## src/rtl/uart_reg_loader.sv

```systemverilog
// rtl/uart_reg_loader.sv - UART address/data byte-pair loader into a flat register bank
// Define PARITY_EN for 8E1 framing; the default build is 8N1.
module uart_reg_loader #(
  parameter int OSCRATE  = 12_000_000,
  parameter int BAUDRATE = 9600,
  parameter int REGS     = 16,
  parameter int LINK_MS  = 50
) (
  input  logic                    clk,
  input  logic                    rst,
  input  logic                    rx,
  output logic [REGS*8-1:0]       reg_bus,
  output logic                    wr_stb,
  output logic [$clog2(REGS)-1:0] wr_addr,
  output logic                    frame_err,
  output logic                    link,
  output logic                    blink
);

  localparam int AW         = $clog2(REGS);
  localparam int BIT_CYC    = OSCRATE / BAUDRATE;
  localparam int HALF_CYC   = BIT_CYC / 2;
  localparam int CW         = $clog2(BIT_CYC + 1);
  localparam int LINK_CYC   = (LINK_MS * OSCRATE) / 1000;
  localparam int LW         = (LINK_CYC > 0) ? $clog2(LINK_CYC + 1) : 1;
  localparam int BLINK_HALF = OSCRATE / 2;
  localparam int BW         = $clog2(BLINK_HALF);

  typedef enum logic [2:0] {
    S_IDLE,
    S_START,
    S_DATA,
`ifdef PARITY_EN
    S_PAR,
`endif
    S_STOP
  } rx_state_e;

  typedef enum logic {
    P_ADDR,
    P_DATA
  } parse_state_e;

  logic          rx_s1_q, rx_s2_q, rx_s3_q;
  logic          rx_fall;
  rx_state_e     state_q, state_d;
  logic [CW-1:0] cnt_q, cnt_d;
  logic [2:0]    bit_q, bit_d;
  logic [7:0]    shift_q, shift_d;
  logic          tick;
  logic          byte_vld_q, byte_vld_d;
  logic          frame_bad;
  logic          frame_err_q;
`ifdef PARITY_EN
  logic          par_err_q, par_err_d;
`endif

  parse_state_e  pstate_q, pstate_d;
  logic [AW-1:0] pend_q, pend_d;
  logic          addr_hit;
  logic          latch_en;
  logic          wr_en;
  logic [7:0]    bank_q [REGS];
  logic [AW-1:0] wr_addr_q;
  logic          wr_stb_q;
  logic [LW-1:0] link_cnt_q;
  logic [BW-1:0] div_q;
  logic          blink_q;

  // Third flop only feeds the falling-edge detector; the synchronised value is rx_s2_q.
  always_ff @(posedge clk) begin
    if (rst) begin
      rx_s1_q <= 1'b1;
      rx_s2_q <= 1'b1;
      rx_s3_q <= 1'b1;
    end else begin
      rx_s1_q <= rx;
      rx_s2_q <= rx_s1_q;
      rx_s3_q <= rx_s2_q;
    end
  end

  assign rx_fall = rx_s3_q & ~rx_s2_q;
  assign tick    = (cnt_q == CW'(1));

  always_ff @(posedge clk) begin
    if (rst) begin
      state_q <= S_IDLE;
    end else begin
      state_q <= state_d;
    end
  end

  always_comb begin
    state_d = state_q;
    case (state_q)
      S_IDLE:  if (rx_fall) state_d = S_START;
      S_START: if (tick) state_d = rx_s2_q ? S_IDLE : S_DATA;
      S_DATA: begin
        if (tick && bit_q == 3'd7) begin
`ifdef PARITY_EN
          state_d = S_PAR;
`else
          state_d = S_STOP;
`endif
        end
      end
`ifdef PARITY_EN
      S_PAR:   if (tick) state_d = S_STOP;
`endif
      S_STOP:  if (tick) state_d = S_IDLE;
      default: state_d = S_IDLE;
    endcase
  end

  always_comb begin
    cnt_d      = cnt_q;
    bit_d      = bit_q;
    shift_d    = shift_q;
    byte_vld_d = 1'b0;
    frame_bad  = 1'b0;
`ifdef PARITY_EN
    par_err_d  = par_err_q;
`endif
    case (state_q)
      S_IDLE: begin
        if (rx_fall) cnt_d = CW'(HALF_CYC);
      end
      S_START: begin
        bit_d = 3'd0;
`ifdef PARITY_EN
        par_err_d = 1'b0;
`endif
        cnt_d = tick ? CW'(BIT_CYC) : cnt_q - CW'(1);
      end
      S_DATA: begin
        if (tick) begin
          shift_d = {rx_s2_q, shift_q[7:1]};
          bit_d   = bit_q + 3'd1;
          cnt_d   = CW'(BIT_CYC);
        end else begin
          cnt_d = cnt_q - CW'(1);
        end
      end
`ifdef PARITY_EN
      S_PAR: begin
        if (tick) begin
          par_err_d = ^{shift_q, rx_s2_q};
          cnt_d     = CW'(BIT_CYC);
        end else begin
          cnt_d = cnt_q - CW'(1);
        end
      end
`endif
      S_STOP: begin
        if (tick) begin
`ifdef PARITY_EN
          if (rx_s2_q && !par_err_q) byte_vld_d = 1'b1;
          else                       frame_bad  = 1'b1;
`else
          if (rx_s2_q) byte_vld_d = 1'b1;
          else         frame_bad  = 1'b1;
`endif
        end else begin
          cnt_d = cnt_q - CW'(1);
        end
      end
      default: cnt_d = cnt_q;
    endcase
  end

  always_ff @(posedge clk) begin
    if (rst) begin
      cnt_q       <= '0;
      bit_q       <= '0;
      shift_q     <= '0;
      byte_vld_q  <= 1'b0;
      frame_err_q <= 1'b0;
`ifdef PARITY_EN
      par_err_q   <= 1'b0;
`endif
    end else begin
      cnt_q       <= cnt_d;
      bit_q       <= bit_d;
      shift_q     <= shift_d;
      byte_vld_q  <= byte_vld_d;
      frame_err_q <= frame_err_q | frame_bad;
`ifdef PARITY_EN
      par_err_q   <= par_err_d;
`endif
    end
  end

  // shift_q is stable while byte_vld_q is high: the FSM is in IDLE/START then.
  assign addr_hit = shift_q[7] && ((shift_q[6:0] >> AW) == 7'd0);

  always_ff @(posedge clk) begin
    if (rst) begin
      pstate_q <= P_ADDR;
    end else begin
      pstate_q <= pstate_d;
    end
  end

  always_comb begin
    pstate_d = pstate_q;
    if (frame_bad) begin
      pstate_d = P_ADDR;
    end else if (byte_vld_q) begin
      case (pstate_q)
        P_ADDR:  if (addr_hit) pstate_d = P_DATA;
        P_DATA:  pstate_d = P_ADDR;
        default: pstate_d = P_ADDR;
      endcase
    end
  end

  always_comb begin
    latch_en = byte_vld_q && (pstate_q == P_ADDR) && addr_hit;
    wr_en    = byte_vld_q && (pstate_q == P_DATA);
    pend_d   = latch_en ? shift_q[AW-1:0] : pend_q;
  end

  always_ff @(posedge clk) begin
    if (rst) begin
      pend_q    <= '0;
      wr_addr_q <= '0;
      wr_stb_q  <= 1'b0;
      for (int i = 0; i < REGS; i++) bank_q[i] <= '0;
    end else begin
      pend_q   <= pend_d;
      wr_stb_q <= wr_en;
      if (wr_en) begin
        bank_q[pend_q] <= shift_q;
        wr_addr_q      <= pend_q;
      end
    end
  end

  always_ff @(posedge clk) begin
    if (rst) begin
      link_cnt_q <= '0;
    end else if (byte_vld_q) begin
      link_cnt_q <= LW'(LINK_CYC);
    end else if (link_cnt_q != '0) begin
      link_cnt_q <= link_cnt_q - LW'(1);
    end
  end

  always_ff @(posedge clk) begin
    if (rst) begin
      div_q   <= '0;
      blink_q <= 1'b0;
    end else if (div_q == BW'(BLINK_HALF - 1)) begin
      div_q   <= '0;
      blink_q <= ~blink_q;
    end else begin
      div_q <= div_q + BW'(1);
    end
  end

  always_comb begin
    reg_bus = '0;
    for (int i = 0; i < REGS; i++) reg_bus[i*8 +: 8] = bank_q[i];
  end

  assign wr_stb    = wr_stb_q;
  assign wr_addr   = wr_addr_q;
  assign frame_err = frame_err_q;
  assign link      = (link_cnt_q != '0);
  assign blink     = blink_q;

endmodule
```

## config.mk

```make
export PLATFORM = asap7
export DESIGN_NAME = uart_reg_loader
export DESIGN_NICKNAME = d
export VERILOG_FILES = /design/src/rtl/uart_reg_loader.sv
export SDC_FILE = /design/constraint.sdc
export NUM_CORES = 1
export LEC_CHECK = 0
export BUFFER_PORTS_ARGS = -buffer_cell BUFx4_ASAP7_75t_R
export CAP_MARGIN = 10
export CORE_MARGIN = 1.2
export CORE_UTILIZATION = 64
export CORNER = TC
export CTS_BUF_LIST = BUFx8_ASAP7_75t_R
export CTS_CLUSTER_DIAMETER = 50
export DETAILED_ROUTE_END_ITERATION = 12
export PLACE_DENSITY = 0.89
export SLEW_MARGIN = 20
export SYNTH_ARGS = -nofsm -noshare
export SYNTH_HDL_FRONTEND = slang
export SYNTH_SLANG_ARGS = --single-unit
```

## constraint.sdc

```tcl
# times in ps, capacitances in fF
create_clock -name clk -period 710 [get_ports clk]
set_clock_uncertainty 15 [all_clocks]
set_input_delay 106.5 -clock clk [delete_from_list [all_inputs] [get_ports clk]]
set_output_delay 106.5 -clock clk [all_outputs]
set_load 0.5 [all_outputs]
```

# Yosys cells after proc, flatten, opt, wreduce, memory -nomap -nowiden

Memory sizes are Yosys's and may differ from the RTL's.
Cells that the tools add are included.

Memories: 1
Bits in registers: 84
ROM bits: 0
Output and inout port bits: 136
Latch bits: 0
Bits in writable memories: 128
Input bits: 3

Memories:

| memory | depth | bits a word | read ports | clocked after memory_dff | write ports | line | source |
|---|---|---|---|---|---|---|---|
| bank_q | 16    | 8           | 16         | 0                        | 16          | 63   | `logic [7:0] bank_q [REGS];` |

Magnitude comparators: 0
$mul: 0
Div/mod/pow operators: 0
Shift-type cells: 0
Bitwise gates (word level): 7
Mux-type cells: 28
Equality and inequality tests: 12
$add $sub $neg: 4
Reductions and logical operators: 21

Operators by type and width:

| operator                | number |
|---|---|
| $mux W20                | 2 |
| $mux W11                | 3 |
| $pmux W11 S3            | 1 |
| $add A23 B1 Y23 const B | 1 |
| $eq A23 B23 Y1 const B  | 1 |
| $reduce_bool A20 Y1     | 1 |
| $sub A20 B1 Y20 const B | 1 |
| $mux W3                 | 5 |
| $ne A2 B2 Y1 const B    | 6 |
| $pmux W3 S4             | 1 |
| $eq A11 B1 Y1 const B   | 1 |
| $mux W1                 | 11 |
| $sub A11 B1 Y11 const B | 1 |
| $mux W8                 | 1 |
| $reduce_or A2 Y1        | 4 |
| $reduce_or A8 Y1        | 1 |
| $logic_not A7 Y1        | 1 |
| $eq A3 B2 Y1 const B    | 2 |
| $pmux W3 S2             | 1 |
| $logic_and A1 B1 Y1     | 5 |
| $not A1 Y1              | 5 |
| $mux W4                 | 1 |
| $reduce_and A2 Y1       | 2 |
| $reduce_and A4 Y1       | 1 |
| other kinds (12)        | 13 |

# Logic depth before layout (Yosys ltp)

Gate-level depths: netlist of run 1.

Depth in word-level cells: 6
Mapped depth: 7
Depth with buffers taken out: 5

# Worst setup path before layout of run 1

No wires, ideal clock.

Path type: register to output
Start point: reg link_cnt_q[0]
End point: out link
Stages on the path, launching flop included: 5
Slack: 391.9 ps
Arrival: 196.6 ps
Data required time: 588.5 ps
Path buffers: 1
Cells stage by stage: DFFHQNx1 AND5x1 AND3x1 BUFx2 NAND2x1

Cells in the longest elaborated chain, start to end: 1

RTL lines:

| element                  | line | source |
|---|---|---|
| start: declaration       | 66   | `logic [LW-1:0] link_cnt_q;` |
| start signal: assignment | 244  | `link_cnt_q <= LW'(LINK_CYC);` |
| start signal: assignment | 246  | `link_cnt_q <= link_cnt_q - LW'(1);` |
| $reduce_bool A20 Y1      | 270  | `assign link = (link_cnt_q != '0);` |
| end: declaration         | 16   | `output logic link,` |

Every way passes these cells.

# Final worst setup path of run 1

Ends and elaborated chain as after synthesis.

==> results of run 1 <==
==> state kept, by name, summed over array words and instances, names as in the netlist <==
| register | cells |
|---|---|
| bank_q | 128 |
| div_q | 23 |
| link_cnt_q | 20 |
| cnt_q | 11 |
| shift_q | 8 |
| pend_q | 4 |
| wr_addr | 4 |
| bit_q | 3 |
| state_q | 2 |
| blink | 1 |
| byte_vld_q | 1 |
| frame_err | 1 |
| pstate_q | 1 |
| rx_s1_q | 1 |
| rx_s2_q | 1 |
| rx_s3_q | 1 |
| wr_stb | 1 |
==> cells in the final DEF, fill, tap and decap left out, drive strengths merged, types with 13 or more instances in the layout <==
| cell | netlist | final |
|---|---|---|
| AND2 | 42 | 42 |
| INV | 169 | 181 |
| OR3 | 127 | 127 |
| AND4 | 13 | 13 |
| AOI21 | 13 | 13 |
| AO21 | 36 | 36 |
| DFFHQN | 211 | 211 |
| OAI21 | 111 | 111 |
| AND3 | 69 | 69 |
| OA211 | 21 | 21 |
| BUF | 51 | 171 |
| NOR2 | 16 | 16 |
| NAND2 | 66 | 66 |
==> worst max-delay path: stages, from the launching register on <==
cell	delay, ps
DFFHQNx1	67
AND5x1	61
AND3x1	58
NAND2x1	33
BUFx4	37
==> per-layer routing <==
metal / GRT usage, % / vias to the layer above
M1: - / 3590
M2: 25.5 / 4832
M3: 22.9 / 549
M4: 2.06 / 102
M5: 2.05 / 0
M6: 0 / 0
M7: 0 / -
==> worst min-delay path by stage <==
stage | slack, ps | startpoint | endpoint
2_1_floorplan | 31 | rx_s1_q | rx_s2_q
3_3_place_gp | 31 | rx_s1_q | rx_s2_q
3_5_place_dp | 32 | rx_s1_q | rx_s2_q
4_1_cts | 30 | rx_s1_q | rx_s2_q
5_1_grt | 32 | rx_s1_q | rx_s2_q
6_report | 30 | rx_s1_q | rx_s2_q
==> metrics by stage <==
step / area [um2] / util (%) / total power, uW
2_1_floorplan: 131 / - / 532
3_3_place_gp: 145 / 72.4 / 542
3_5_place_dp: 145 / 72.4 / 543
4_1_cts: 150 / 75.1 / 788
5_1_grt: 150 / 75.1 / 805
6_report: 150 / 75.1 / 787
==> cells in the mapped netlist (all sizes together), types with 11 or more instances <==
cell type | number | area, um2
INV | 169 | 7.39
AOI21 | 13 | 1.52
AO21 | 36 | 3.15
NAND2 | 66 | 5.77
AND4 | 13 | 1.33
OR4 | 12 | 1.24
AND2 | 42 | 3.67
OR3 | 127 | 11.1
BUF | 51 | 3.92
OAI21 | 111 | 12.9
AND3 | 69 | 6.05
DFFHQN | 211 | 61.5
OA211 | 21 | 2.45
NOR2 | 16 | 1.40
XNOR2 | 11 | 1.76
==> where the power goes <==
part	switching, uW	total, uW	internal [uW]
Combinational	68.2	141	72.3
Sequential	14.0	393	378
Clock	118	254	136
Total	200	787	587
==> kinds of logic after synthesis <==
| logic type | Yosys count | share of synthesized area (%) |
|---|---|---|
| DFF | 211 | 46.9 |
| AOI/OAI and AO/OA | 199 | 17.1 |
| and+or+nand+nor | 370 | 25.4 |
| buffers and inverters | 220 | 8.62 |
| xor gates and xnor gates | 16 | 1.95 |
==> layout make-up <==
class | count | area (um2)
flip-flops and latches | 211 | 61.5
clock inverters | 12 | 0.539
well taps | 104 | 3.03
fillers | 1001 | 49.8
clock buffers | 28 | 4.90
repair buffers | 143 | 14.5
multi-input cells | 585 | 58.4
inverters | 169 | 7.39
==> summary.json, run 1 <==
{
  "fp-row-count": {"value": 52},
  "critPathCaptureType": {"value": "primary output"},
  "postRouteWirelength": {"value": 2590, "unit": "um"},
  "amount_of_wire_on_m3_after_detailed_routing": {"value": 1300, "unit": "um"},
  "yosys_warns": {"value": 1},
  "postCtsSetupRepairBufs": {"value": 0},
  "final_net_count": {"value": 1137},
  "antenna_violating_nets_post_route": {"value": 0},
  "power.density_cell_area": {"value": 5240, "unit": "nW/um2"},
  "post_synthesis_cell_area": {"value": 131, "unit": "um2"},
  "firstDrtPassIters": {"value": 5},
  "drt_iter0_drc": {"value": 214},
  "number_of_cells_on_the_worst_hold_path": {"value": 1},
  "ys_flop_type": {"value": "DFFHQNx1"},
  "finalNonFillerCells": {"value": 1252},
  "final-max-slew-violation-count": {"value": 0},
  "yosys.cell_types.count": {"value": 33},
  "detailroute.wirelength.m4": {"value": 231, "unit": "um"},
  "layout_cell_share_with_drive_strength_beyond_1": {"value": 23.9, "unit": "%"},
  "ys_seq_area_share": {"value": 46.9, "unit": "%"},
  "syn-num-nets": {"value": 1019},
  "cts_made_buffers": {"value": 24},
  "number_of_vias_per_cell_after_detailed_routing": {"value": 7.25},
  "dieArea": {"value": 280, "unit": "um2"},
  "ys_async_sr_fraction": {"value": 0, "unit": "%"},
  "detailroute.via_count": {"value": 9073},
  "worst_pin_slew": {"value": 241, "unit": "ps"},
  "dp_worst_setup_slack": {"value": 308, "unit": "ps"},
  "grt-ovfl-total": {"value": 0},
  "area_growth_syn_to_layout": {"value": 14.5, "unit": "%"},
  "worst_setup_margin": {"value": 251, "unit": "ps"},
  "setup_tns": {"value": 0, "unit": "ps"},
  "synthesis.instances": {"value": 1016},
  "place.detailed.hpwl": {"value": 1810, "unit": "um"},
  "clock_latency": {"value": 80, "unit": "ps"},
  "endpoint_of_the_worst_slack_reg_to_reg_timing_path": {"value": "pstate_q"},
  "outcome": {"value": "complete, no violations"},
  "ir_drop": {"value": 1.95, "unit": "mV"},
  "detail_route.drc_violations": {"value": 0},
  "grt_start_max_net_pins": {"value": 89},
  "cap_violations": {"value": 0},
  "grt_first_pass_wirelength": {"value": 4120, "unit": "um"},
  "placed_cells": {"value": 1212},
  "cp-start-kind": {"value": "register"},
  "synth-seq-cells": {"value": 211},
  "global_route.usage.total": {"value": 10.9, "unit": "%"},
  "period_needed": {"value": 459, "unit": "ps"},
  "floorplan.initialDensity": {"value": 65.6, "unit": "%"},
  "cts-root-to-sink-buffers": {"value": 3},
  "top_sig_layer": {"value": "M5"},
  "syn_avg_cell_area": {"value": 0.129, "unit": "um2"},
  "cts_root_buffer": {"value": "BUFx8"},
  "placeable_core_region": {"value": 200, "unit": "um2"},
  "setup.reg_to_reg.worst_slack": {"value": 341, "unit": "ps"},
  "routedWlPerCell": {"value": 2.06, "unit": "um"},
  "wl_m2": {"value": 978, "unit": "um"},
  "port_buffers": {"value": 138},
  "chipHeight": {"value": 16.7, "unit": "um"},
  "worst-endpoint-required": {"value": 589, "unit": "ps"},
  "tritoncts_clock_tree": {"value": "built"},
  "antenna_cells": {"value": 0},
  "postCtsHoldBufs": {"value": 0},
  "cts_sinks": {"value": 211},
  "critical_path.reg2reg.startpoint": {"value": "shift_q[4]"},
  "fmaxAchievable": {"value": 2.18, "unit": "GHz"},
  "cellLeakagePower": {"value": 0.156, "unit": "uW"},
  "floorplan.io_pins": {"value": 139},
  "setup_viol": {"value": 0},
  "layout_worst_path_cycle_share": {"value": 64.7, "unit": "%"},
  "critical_path_arrival": {"value": 338, "unit": "ps"},
  "setup_repair_after_global_routing_missed_its_margin": {"value": "false"},
  "worstSetupEndpoint": {"value": "link"},
  "fin_worst_hold_slack": {"value": 29.6, "unit": "ps"},
  "critPathMaxFanout": {"value": 9},
  "timing.reg2reg.worst_path_depth": {"value": 4},
  "cts_resized": {"value": 0},
  "timing_worst_setup_path_type": {"value": "register to primary output"},
  "hp-class": {"value": "register to register"},
  "first_global_vias": {"value": 8375},
  "cts_htree_levels": {"value": 1},
  "globalplace.congestion": {"value": 0.549},
  "cp-startpoint": {"value": "link_cnt_q[0]"},
  "final_hold_viol_count": {"value": 0},
  "timing.max_slew.rel_slack": {"value": 24.6, "unit": "%"},
  "clkTransAtPathRegs": {"value": 15, "unit": "ps"},
  "dieWidth": {"value": 16.7, "unit": "um"}
}
Power figures use the tool's default switching activity.
==> run 2, diff against run 1 <==
--- a/config.mk
+++ b/config.mk
@@ -5,15 +5,16 @@
 export SDC_FILE = /design/constraint.sdc
 export NUM_CORES = 1
 export LEC_CHECK = 0
+export ABC_AREA = 1
 export BUFFER_PORTS_ARGS = -buffer_cell BUFx4_ASAP7_75t_R
 export CAP_MARGIN = 10
 export CORE_MARGIN = 1.2
-export CORE_UTILIZATION = 64
+export CORE_UTILIZATION = 54
 export CORNER = TC
 export CTS_BUF_LIST = BUFx8_ASAP7_75t_R
 export CTS_CLUSTER_DIAMETER = 50
 export DETAILED_ROUTE_END_ITERATION = 12
-export PLACE_DENSITY = 0.89
+export PLACE_DENSITY = 0.8
 export SLEW_MARGIN = 20
 export SYNTH_ARGS = -nofsm -noshare
 export SYNTH_HDL_FRONTEND = slang
==> constraint.sdc (replaced) <==
# times in ps, capacitances in fF
create_clock -name clk -period 385 [get_ports clk]
set_clock_uncertainty 15 [all_clocks]
set_input_delay 57.75 -clock clk [delete_from_list [all_inputs] [get_ports clk]]
set_output_delay 57.75 -clock clk [all_outputs]
set_load 0.5 [all_outputs]
==> run 2 against run 1 <==
Synthesized cell count up 7.3%. Setup slack worse by 230 ps. Non-clock buffer count up 11. First-iteration DRC count down 26%. Power up 120%. Utilization down 12 points. Cell count up 8.0%. Wire length up 3.1%. Flip-flop and latch count unchanged. Critical path depth up 2. Hold slack worse by 20 ps. Sequential share of layout area down 2.7 points. Largest power group unchanged.
==> summary.json, run 2 <==
{
  "synthesis.instances": {"value": 1090, "change": "+7.3%"},
  "antenna_violating_nets_post_route": {"value": 0, "change": "unchanged"},
  "outcome": {"value": "complete, no violations"},
  "grt_start_max_net_pins": {"value": 49, "change": "-45%"},
  "number_of_vias_per_cell_after_detailed_routing": {"value": 6.91, "change": "-4.6%"},
  "yosys.area_share.simple": {"value": 23.6, "unit": "%", "change": "-1.8 points"},
  "final_core_util": {"value": 63.0, "unit": "%", "change": "-12 points"},
  "critical_path.cell_chain": {"value": "NAND2x1, NOR2x1, NAND2x1, NOR3x2, NAND2x1, BUFx4"},
  "grt_first_pass_wirelength": {"value": 4250, "unit": "um", "change": "+3.0%"},
  "critical_path_arrival": {"value": 295, "unit": "ps", "change": "-43 ps"},
  "cts-root-to-sink-buffers": {"value": 3, "change": "unchanged"},
  "number_of_cells_on_the_worst_hold_path": {"value": 3, "change": "+2"},
  "ys_async_sr_fraction": {"value": 0, "unit": "%", "change": "unchanged"},
  "timing.critical_path.depth": {"value": 6, "change": "+2"},
  "ys_top_cells_by_area": {"value": "DFFHQNx1 44%, OAI21x1 8.0%, INVx1 6.6%"},
  "synth_xor_xnor_area_share": {"value": 1.83, "unit": "%", "change": "-0.12 points"},
  "cellLeakagePower": {"value": 0.161, "unit": "uW", "change": "+3.4%"},
  "postRouteWirelength": {"value": 2670, "unit": "um", "change": "+3.1%"},
  "fp-row-count": {"value": 59, "change": "+13%"},
  "worst_pin_slew": {"value": 193, "unit": "ps", "change": "-47.9 ps"},
  "critical_path.n_buffers_inverters": {"value": 1, "change": "unchanged"},
  "dominant_cell_type_by_count_on_the_critical_path": {"value": "NAND2x1"},
  "detailroute.via_count": {"value": 9345, "change": "+3.0%"},
  "floorplan.io_pins": {"value": 139, "change": "unchanged"},
  "critPathCaptureType": {"value": "primary output"},
  "yosys.cell_types.count": {"value": 31, "change": "-6.1%"},
  "slowest_delay": {"value": 67, "unit": "ps", "change": "about the same"},
  "ys_seq_area_share": {"value": 44.0, "unit": "%", "change": "-2.9 points"},
  "clock_latency": {"value": 82, "unit": "ps", "change": "+2 ps"},
  "finalNonFillerCells": {"value": 1352, "change": "+8.0%"},
  "critical_path.slowest_cell": {"value": "DFFHQNx1"},
  "timing_worst_setup_path_type": {"value": "register to primary output"},
  "layout_cell_share_with_drive_strength_beyond_1": {"value": 22.3, "unit": "%", "change": "-1.6 points"},
  "synth_comb_area_leader": {"value": "simple AND/OR/NAND/NOR gates"},
  "dieArea": {"value": 342, "unit": "um2", "change": "+22%"},
  "share_of_the_synthesized_area_in_compound_gates_ao_oa_aoi_oai": {"value": 20.8, "unit": "%", "change": "+3.7 points"},
  "power.density_cell_area": {"value": 10700, "unit": "nW/um2", "change": "+100%"},
  "floorplan.initialDensity": {"value": 54.7, "unit": "%", "change": "-11 points"},
  "firstDrtPassIters": {"value": 3, "change": "-2"},
  "largest_reg_flops": {"value": 128, "change": "unchanged"},
  "global_route.usage.total": {"value": 9.22, "unit": "%", "change": "-1.6 points"},
  "ys_flop_type": {"value": "DFFHQNx1"},
  "synth.most_common_cell": {"value": "INVx1"},
  "timing.reg2reg.worst_path_depth": {"value": 6, "change": "+2"},
  "layout_common_cells": {"value": "216 x INVx1, 211 x DFFHQNx1, 138 x BUFx4"},
  "top_regs": {"value": "bank_q (128), div_q (23), link_cnt_q (20)"},
  "placed_cells": {"value": 1309, "change": "+8.0%"},
  "ir_drop": {"value": 5.55, "unit": "mV", "change": "+180%"},
  "hp-class": {"value": "input pin to register"},
  "setup_viol": {"value": 0, "change": "unchanged"},
  "clkTransAtPathRegs": {"value": 16, "unit": "ps", "change": "about the same"},
  "cap_violations": {"value": 0, "change": "unchanged"},
  "n_fill_cell": {"value": 1293, "change": "+29%"},
  "port_buffers": {"value": 138, "change": "unchanged"},
  "final_hold_viol_count": {"value": 0, "change": "unchanged"},
  "yosys.area.top_type": {"value": "DFFHQNx1"},
  "proportion_of_netlist_area_held_by_the_largest_area_contributor": {"value": 44.0, "unit": "%", "change": "-2.9 points"},
  "synthAdderAreaFrac": {"value": 0, "unit": "%", "change": "unchanged"},
  "routedWlPerCell": {"value": 1.97, "unit": "um", "change": "-4.5%"},
  "mostFrequentLayoutCell": {"value": "INVx1"},
  "cp-start-kind": {"value": "register"},
  "place.detailed.hpwl": {"value": 1920, "unit": "um", "change": "+6.2%"},
  "area_growth_syn_to_layout": {"value": 15.2, "unit": "%"},
  "drt_iter0_drc": {"value": 159, "change": "-26%"},
  "yosys_warns": {"value": 1, "change": "unchanged"},
  "detail_route.drc_violations": {"value": 0, "change": "unchanged"},
  "cts_made_buffers": {"value": 24, "change": "unchanged"},
  "post_synthesis_cell_area": {"value": 140, "unit": "um2", "change": "+6.5%"},
  "grt-ovfl-total": {"value": 0, "change": "unchanged"},
  "final_net_count": {"value": 1222, "change": "+7.5%"},
  "fmaxAchievable": {"value": 2.72, "unit": "GHz"},
  "cts_root_buffer": {"value": "BUFx8"},
  "chipHeight": {"value": 18.5, "unit": "um", "change": "+11%"},
  "dieWidth": {"value": 18.5, "unit": "um", "change": "+11%"},
  "fin_worst_hold_slack": {"value": 9.24, "unit": "ps", "change": "-20.4 ps"},
  "worst_path_dominant_cell_family": {"value": "simple AND/OR/NAND/NOR gates"},
  "setup_tns": {"value": 0, "unit": "ps", "change": "unchanged"},
  "setup_repair_after_global_routing_missed_its_margin": {"value": "false"},
  "cts_sinks": {"value": 211, "change": "unchanged"},
  "ys_top_cells_by_count": {"value": "212 x INVx1, 211 x DFFHQNx1, 96 x OAI21x1"},
  "first_global_vias": {"value": 8646, "change": "+3.2%"},
  "tritoncts_clock_tree": {"value": "built"},
  "critPathMaxFanout": {"value": 4, "change": "-5"},
  "final-max-slew-violation-count": {"value": 0, "change": "unchanged"},
  "placeable_core_region": {"value": 255, "unit": "um2", "change": "+28%"},
  "globalplace.congestion": {"value": 0.559, "change": "+1.9%"},
  "syn_avg_cell_area": {"value": 0.128, "unit": "um2", "change": "-0.69%"},
  "cts_htree_levels": {"value": 1, "change": "unchanged"},
  "synth-seq-cells": {"value": 211, "change": "unchanged"},
  "top_register": {"value": "bank_q"},
  "period_needed": {"value": 367, "unit": "ps"},
  "worst-endpoint-required": {"value": 312, "unit": "ps", "change": "-276 ps"},
  "timing.max_slew.rel_slack": {"value": 39.6, "unit": "%", "change": "+15 points"},
  "antenna_cells": {"value": 0, "change": "unchanged"},
  "layout_worst_path_cycle_share": {"value": 95.5, "unit": "%"},
  "syn-num-nets": {"value": 1093, "change": "+7.3%"}
}
## run 2: cell count changes in the layout (fill, tap and decap cells not counted), sizes merged, moves of 11 or more
cell,before,now
NAND3,2,19
OAI21,111,96
AO21,36,62
OR4,12,1
BUF,171,186
AOI21,13,45
NOR3,2,14
AND2,42,20
AND3,69,53
OR3,127,65
NOR2,16,79
OAI22,1,32
INV,181,225
## run 2: path summary, 6_finish.rpt
check / from / endpoint / slack, ps
worst max register to register: pstate_q / bank_q[6][0] / 67
worst max-delay path: link_cnt_q[13] / link / 18
worst min-delay path: rx / rx_s1_q / 9
worst min register to register: rx_s1_q / rx_s2_q / 32
## run 2: kinds of logic after synthesis
kind of cell	Yosys count
AND/OR/NAND/NOR	339
buffers and inverters	267
AO/OA/AOI/OAI	257
flip-flops	211
XOR/XNOR	16
## run 2: final cells by class
cell class	instances	area (um2)	area share [%]
tap	118	3.44	2.14
clock buffer	32	5.60	3.48
sequential	211	61.5	38.2
timing repair buffer	154	15.5	9.64
clock inverter	9	0.496	0.308
inverter	216	9.51	5.90
multi-input combinational	612	65.0	40.3
## run 2: power breakdown
group          internal, uW  total (uW)  switching [uW]  leakage (uW)
clock                   285         509             223       0.00805
combinational           175         449             274         0.107
sequential              718         764            45.2        0.0463
total                  1180        1720             542         0.161
## run 2: worst min-delay path, stage by stage
cell	delay, ps
BUFx2	15
BUFx4	24
OR2x2	22
## run 2: through the flow
stage,cell area (um2),total power (uW),worst slack [ps]
2_1_floorplan,140,1190,89.9
3_3_place_gp,155,1210,54.4
3_5_place_dp,155,1220,50.5
4_1_cts,161,1720,6.68
6_report,161,1720,17.5
5_1_grt,161,1770,2.56
## run 2: repair_timing
item,CTS,global route
hold buffers,1,0
endpoints found under the setup margin,1,1
resized for setup,3,1
setup buffers,0,1
hold endpoints to repair,1,0
## run 2: routing by layer
| metal | routed length [um] | global-route usage [%] | share of wire (%) | up-vias |
|---|---|---|---|---|
| M6 | 0 | 0 | 0 | 0 |
| M2 | 1080 | 22.5 | 41 | 5010 |
| M3 | 1240 | 18.0 | 47 | 500 |
| M7 | 0 | 0 | 0 | - |
| M4 | 259 | 2.46 | 9.7 | 95 |
| M5 | 80 | 2.15 | 3.0 | 0 |
| M1 | - | - | - | 3740 |
==> run 3, diff against run 2 <==
--- a/config.mk
+++ b/config.mk
@@ -7,14 +7,13 @@
 export LEC_CHECK = 0
 export ABC_AREA = 1
 export BUFFER_PORTS_ARGS = -buffer_cell BUFx4_ASAP7_75t_R
-export CAP_MARGIN = 10
-export CORE_MARGIN = 1.2
-export CORE_UTILIZATION = 54
+export CORE_MARGIN = 0.75
+export CORE_UTILIZATION = 65
 export CORNER = TC
 export CTS_BUF_LIST = BUFx8_ASAP7_75t_R
 export CTS_CLUSTER_DIAMETER = 50
 export DETAILED_ROUTE_END_ITERATION = 12
-export PLACE_DENSITY = 0.8
+export PLACE_DENSITY = 0.89
 export SLEW_MARGIN = 20
 export SYNTH_ARGS = -nofsm -noshare
 export SYNTH_HDL_FRONTEND = slang
==> constraint.sdc (replaced) <==
# times in ps, capacitances in fF
create_clock -name clk -period 448 [get_ports clk]
set_clock_uncertainty 15 [all_clocks]
set_input_delay 67.2 -clock clk [delete_from_list [all_inputs] [get_ports clk]]
set_output_delay 67.2 -clock clk [all_outputs]
set_load 0.5 [all_outputs]
==> run 3 against run 2 <==
Die area is 24% lower. Clock-buffer cell count is 1 higher. Sequential share of layout area is 0.12 points higher. Utilization is 12 points higher.
==> summary.json, run 3 (synthesis results as in run 2) <==
{
  "setup_tns": {"value": 0, "unit": "ps", "change": "unchanged"},
  "tritoncts_clock_tree": {"value": "built"},
  "worst_setup_margin": {"value": 26.3, "unit": "ps", "change": "+8.76 ps"},
  "cts_root_buffer": {"value": "BUFx8"},
  "grt_first_pass_wirelength": {"value": 4160, "unit": "um", "change": "-2.1%"},
  "fmaxAchievable": {"value": 2.37, "unit": "GHz"},
  "area_growth_syn_to_layout": {"value": 14.8, "unit": "%"},
  "chipHeight": {"value": 16.2, "unit": "um", "change": "-13%"},
  "antenna_cells": {"value": 0, "change": "unchanged"},
  "number_of_vias_per_cell_after_detailed_routing": {"value": 6.96, "change": "+0.77%"},
  "global_route.usage.total": {"value": 11.9, "unit": "%", "change": "+2.6 points"},
  "cts-root-to-sink-buffers": {"value": 3, "change": "unchanged"},
  "largest_reg_flops": {"value": 128, "change": "unchanged"},
  "postCtsSetupRepairBufs": {"value": 0, "change": "unchanged"},
  "cts_resized": {"value": 0, "change": "-3"},
  "timing_worst_setup_path_type": {"value": "register to primary output"},
  "outcome": {"value": "complete, no violations"},
  "ir_drop": {"value": 3.89, "unit": "mV", "change": "-30%"},
  "dominant_cell_type_by_count_on_the_critical_path": {"value": "NAND2x1"},
  "cts_sinks": {"value": 211, "change": "unchanged"},
  "routedWlPerCell": {"value": 1.92, "unit": "um", "change": "-2.5%"},
  "cts_made_buffers": {"value": 25, "change": "+4.2%"},
  "antenna_violating_nets_post_route": {"value": 0, "change": "unchanged"},
  "dieWidth": {"value": 16.2, "unit": "um", "change": "-13%"},
  "fp-row-count": {"value": 54, "change": "-8.5%"},
  "globalplace.congestion": {"value": 0.576, "change": "+3.1%"},
  "cap_violations": {"value": 0, "change": "unchanged"},
  "postRouteWirelength": {"value": 2580, "unit": "um", "change": "-3.3%"},
  "floorplan.initialDensity": {"value": 65.5, "unit": "%", "change": "+11 points"},
  "detail_route.drc_violations": {"value": 0, "change": "unchanged"},
  "postCtsHoldBufs": {"value": 1, "change": "unchanged"},
  "place.detailed.hpwl": {"value": 1830, "unit": "um", "change": "-5.0%"},
  "setup_repair_after_global_routing_missed_its_margin": {"value": "false"},
  "top_register": {"value": "bank_q"},
  "final_net_count": {"value": 1217, "change": "-0.41%"},
  "dieArea": {"value": 261, "unit": "um2", "change": "-24%"},
  "firstDrtPassIters": {"value": 4, "change": "+1"},
  "power.density_cell_area": {"value": 9280, "unit": "nW/um2", "change": "-13%"},
  "final-max-slew-violation-count": {"value": 0, "change": "unchanged"},
  "setup_viol": {"value": 0, "change": "unchanged"},
  "mostFrequentLayoutCell": {"value": "INVx1"},
  "hp-class": {"value": "input pin to register"},
  "clkTransAtPathRegs": {"value": 16, "unit": "ps", "change": "about the same"},
  "period_needed": {"value": 422, "unit": "ps"},
  "critPathMaxFanout": {"value": 6, "change": "+2"},
  "worst_pin_slew": {"value": 182, "unit": "ps", "change": "-10.9 ps"},
  "cp-start-kind": {"value": "register"},
  "critical_path.cell_chain": {"value": "NAND2x1, NOR2x1, NAND2x1, NOR3x1, NAND2x1, BUFx4"},
  "grt_start_max_net_pins": {"value": 34, "change": "-31%"},
  "critical_path.slowest_cell": {"value": "DFFHQNx1"},
  "dp_worst_setup_slack": {"value": 78.2, "unit": "ps", "change": "+27.8 ps"},
  "clock_latency": {"value": 84, "unit": "ps", "change": "+2 ps"},
  "detailroute.via_count": {"value": 9340, "change": "-0.054%"},
  "critPathCaptureType": {"value": "primary output"},
  "layout_worst_path_cycle_share": {"value": 94.1, "unit": "%"},
  "drt_iter0_drc": {"value": 200, "change": "+26%"},
  "placeable_core_region": {"value": 213, "unit": "um2", "change": "-16%"},
  "top_regs": {"value": "bank_q (128), div_q (23), link_cnt_q (20)"},
  "grt-ovfl-total": {"value": 0, "change": "unchanged"},
  "floorplan.io_pins": {"value": 139, "change": "unchanged"},
  "cellLeakagePower": {"value": 0.160, "unit": "uW", "change": "-0.47%"},
  "cts_htree_levels": {"value": 1, "change": "unchanged"},
  "port_buffers": {"value": 138, "change": "unchanged"},
  "worst-endpoint-required": {"value": 366, "unit": "ps", "change": "+54 ps"},
  "final_hold_viol_count": {"value": 0, "change": "unchanged"},
  "slowest_delay": {"value": 61, "unit": "ps", "change": "-6 ps"},
  "layout_common_cells": {"value": "219 x INVx1, 211 x DFFHQNx1, 138 x BUFx4"},
  "critical_path_arrival": {"value": 340, "unit": "ps", "change": "+45 ps"},
  "first_global_vias": {"value": 8606, "change": "-0.46%"},
  "fin_worst_hold_slack": {"value": 6.57, "unit": "ps", "change": "-2.66 ps"},
  "layout_cell_share_with_drive_strength_beyond_1": {"value": 21.7, "unit": "%", "change": "-0.63 points"},
  "timing.max_slew.rel_slack": {"value": 43.0, "unit": "%", "change": "+3.4 points"}
}
[run 3: cell types whose count changed in the layout (fill, tap and decap cells not counted), moves of 2 or more]
cell	previous run	this run
NAND2x1	64	66
INVx1	216	219
BUFx3	14	9
NAND2x2	11	9
[run 3: final timing paths]
path                      start        endpoint  slack, ps  cells after the start
hold reg to reg         rx_s1_q         rx_s2_q         26                      1
setup / recovery  link_cnt_q[0]            link         26                      6
setup reg to reg       cnt_q[0]        bit_q[0]         88                      9
hold / removal              rst  link_cnt_q[19]          7                      2
[run 3: layout make-up]
type / count / area (um2)
multi-input combinational: 612 / 64.7
sequential: 211 / 61.5
fill: 1008 / 52.8
timing repair buffer: 148 / 14.9
inverter: 216 / 9.51
clock buffer: 33 / 5.77
tap: 108 / 3.15
clock inverter: 13 / 0.991
[run 3: power by group]
part           leakage (uW)  internal (uW)  switching (uW)  total (uW)
Sequential           0.0463            617            38.4         656
Clock               0.00858            256             204         460
Combinational         0.105            146             229         375
[run 3: critical path: cells and delay by family, from the launching register on]
kind | cells | cell delay (ps)
and+or+nand+nor | 5 | 168
DFF | 1 | 61
buffers and inverters | 1 | 27
[run 3: routing by layer]
metal | GRT usage [%] | vias up | routed length, um | part of all wire, %
M7 | 0 | - | 0 | 0
M6 | 0 | 0 | 0 | 0
M5 | 2.68 | 0 | 75 | 2.9
M4 | 2.63 | 102 | 258 | 10
M3 | 23.2 | 514 | 1220 | 47
M2 | 29.7 | 4989 | 1020 | 40
M1 | - | 3735 | - | -
[run 3: metrics by stage]
step / std cells / total power (uW) / area (um2) / utilization [%]
after floorplan: 1090 / 1020 / 140 / -
after global placement: 1294 / 1040 / 154 / 72.0
after detailed placement: 1294 / 1050 / 154 / 72.0
after CTS: 1341 / 1490 / 161 / 75.2
after global routing: 1341 / 1530 / 161 / 75.2
final: 1341 / 1490 / 161 / 75.2
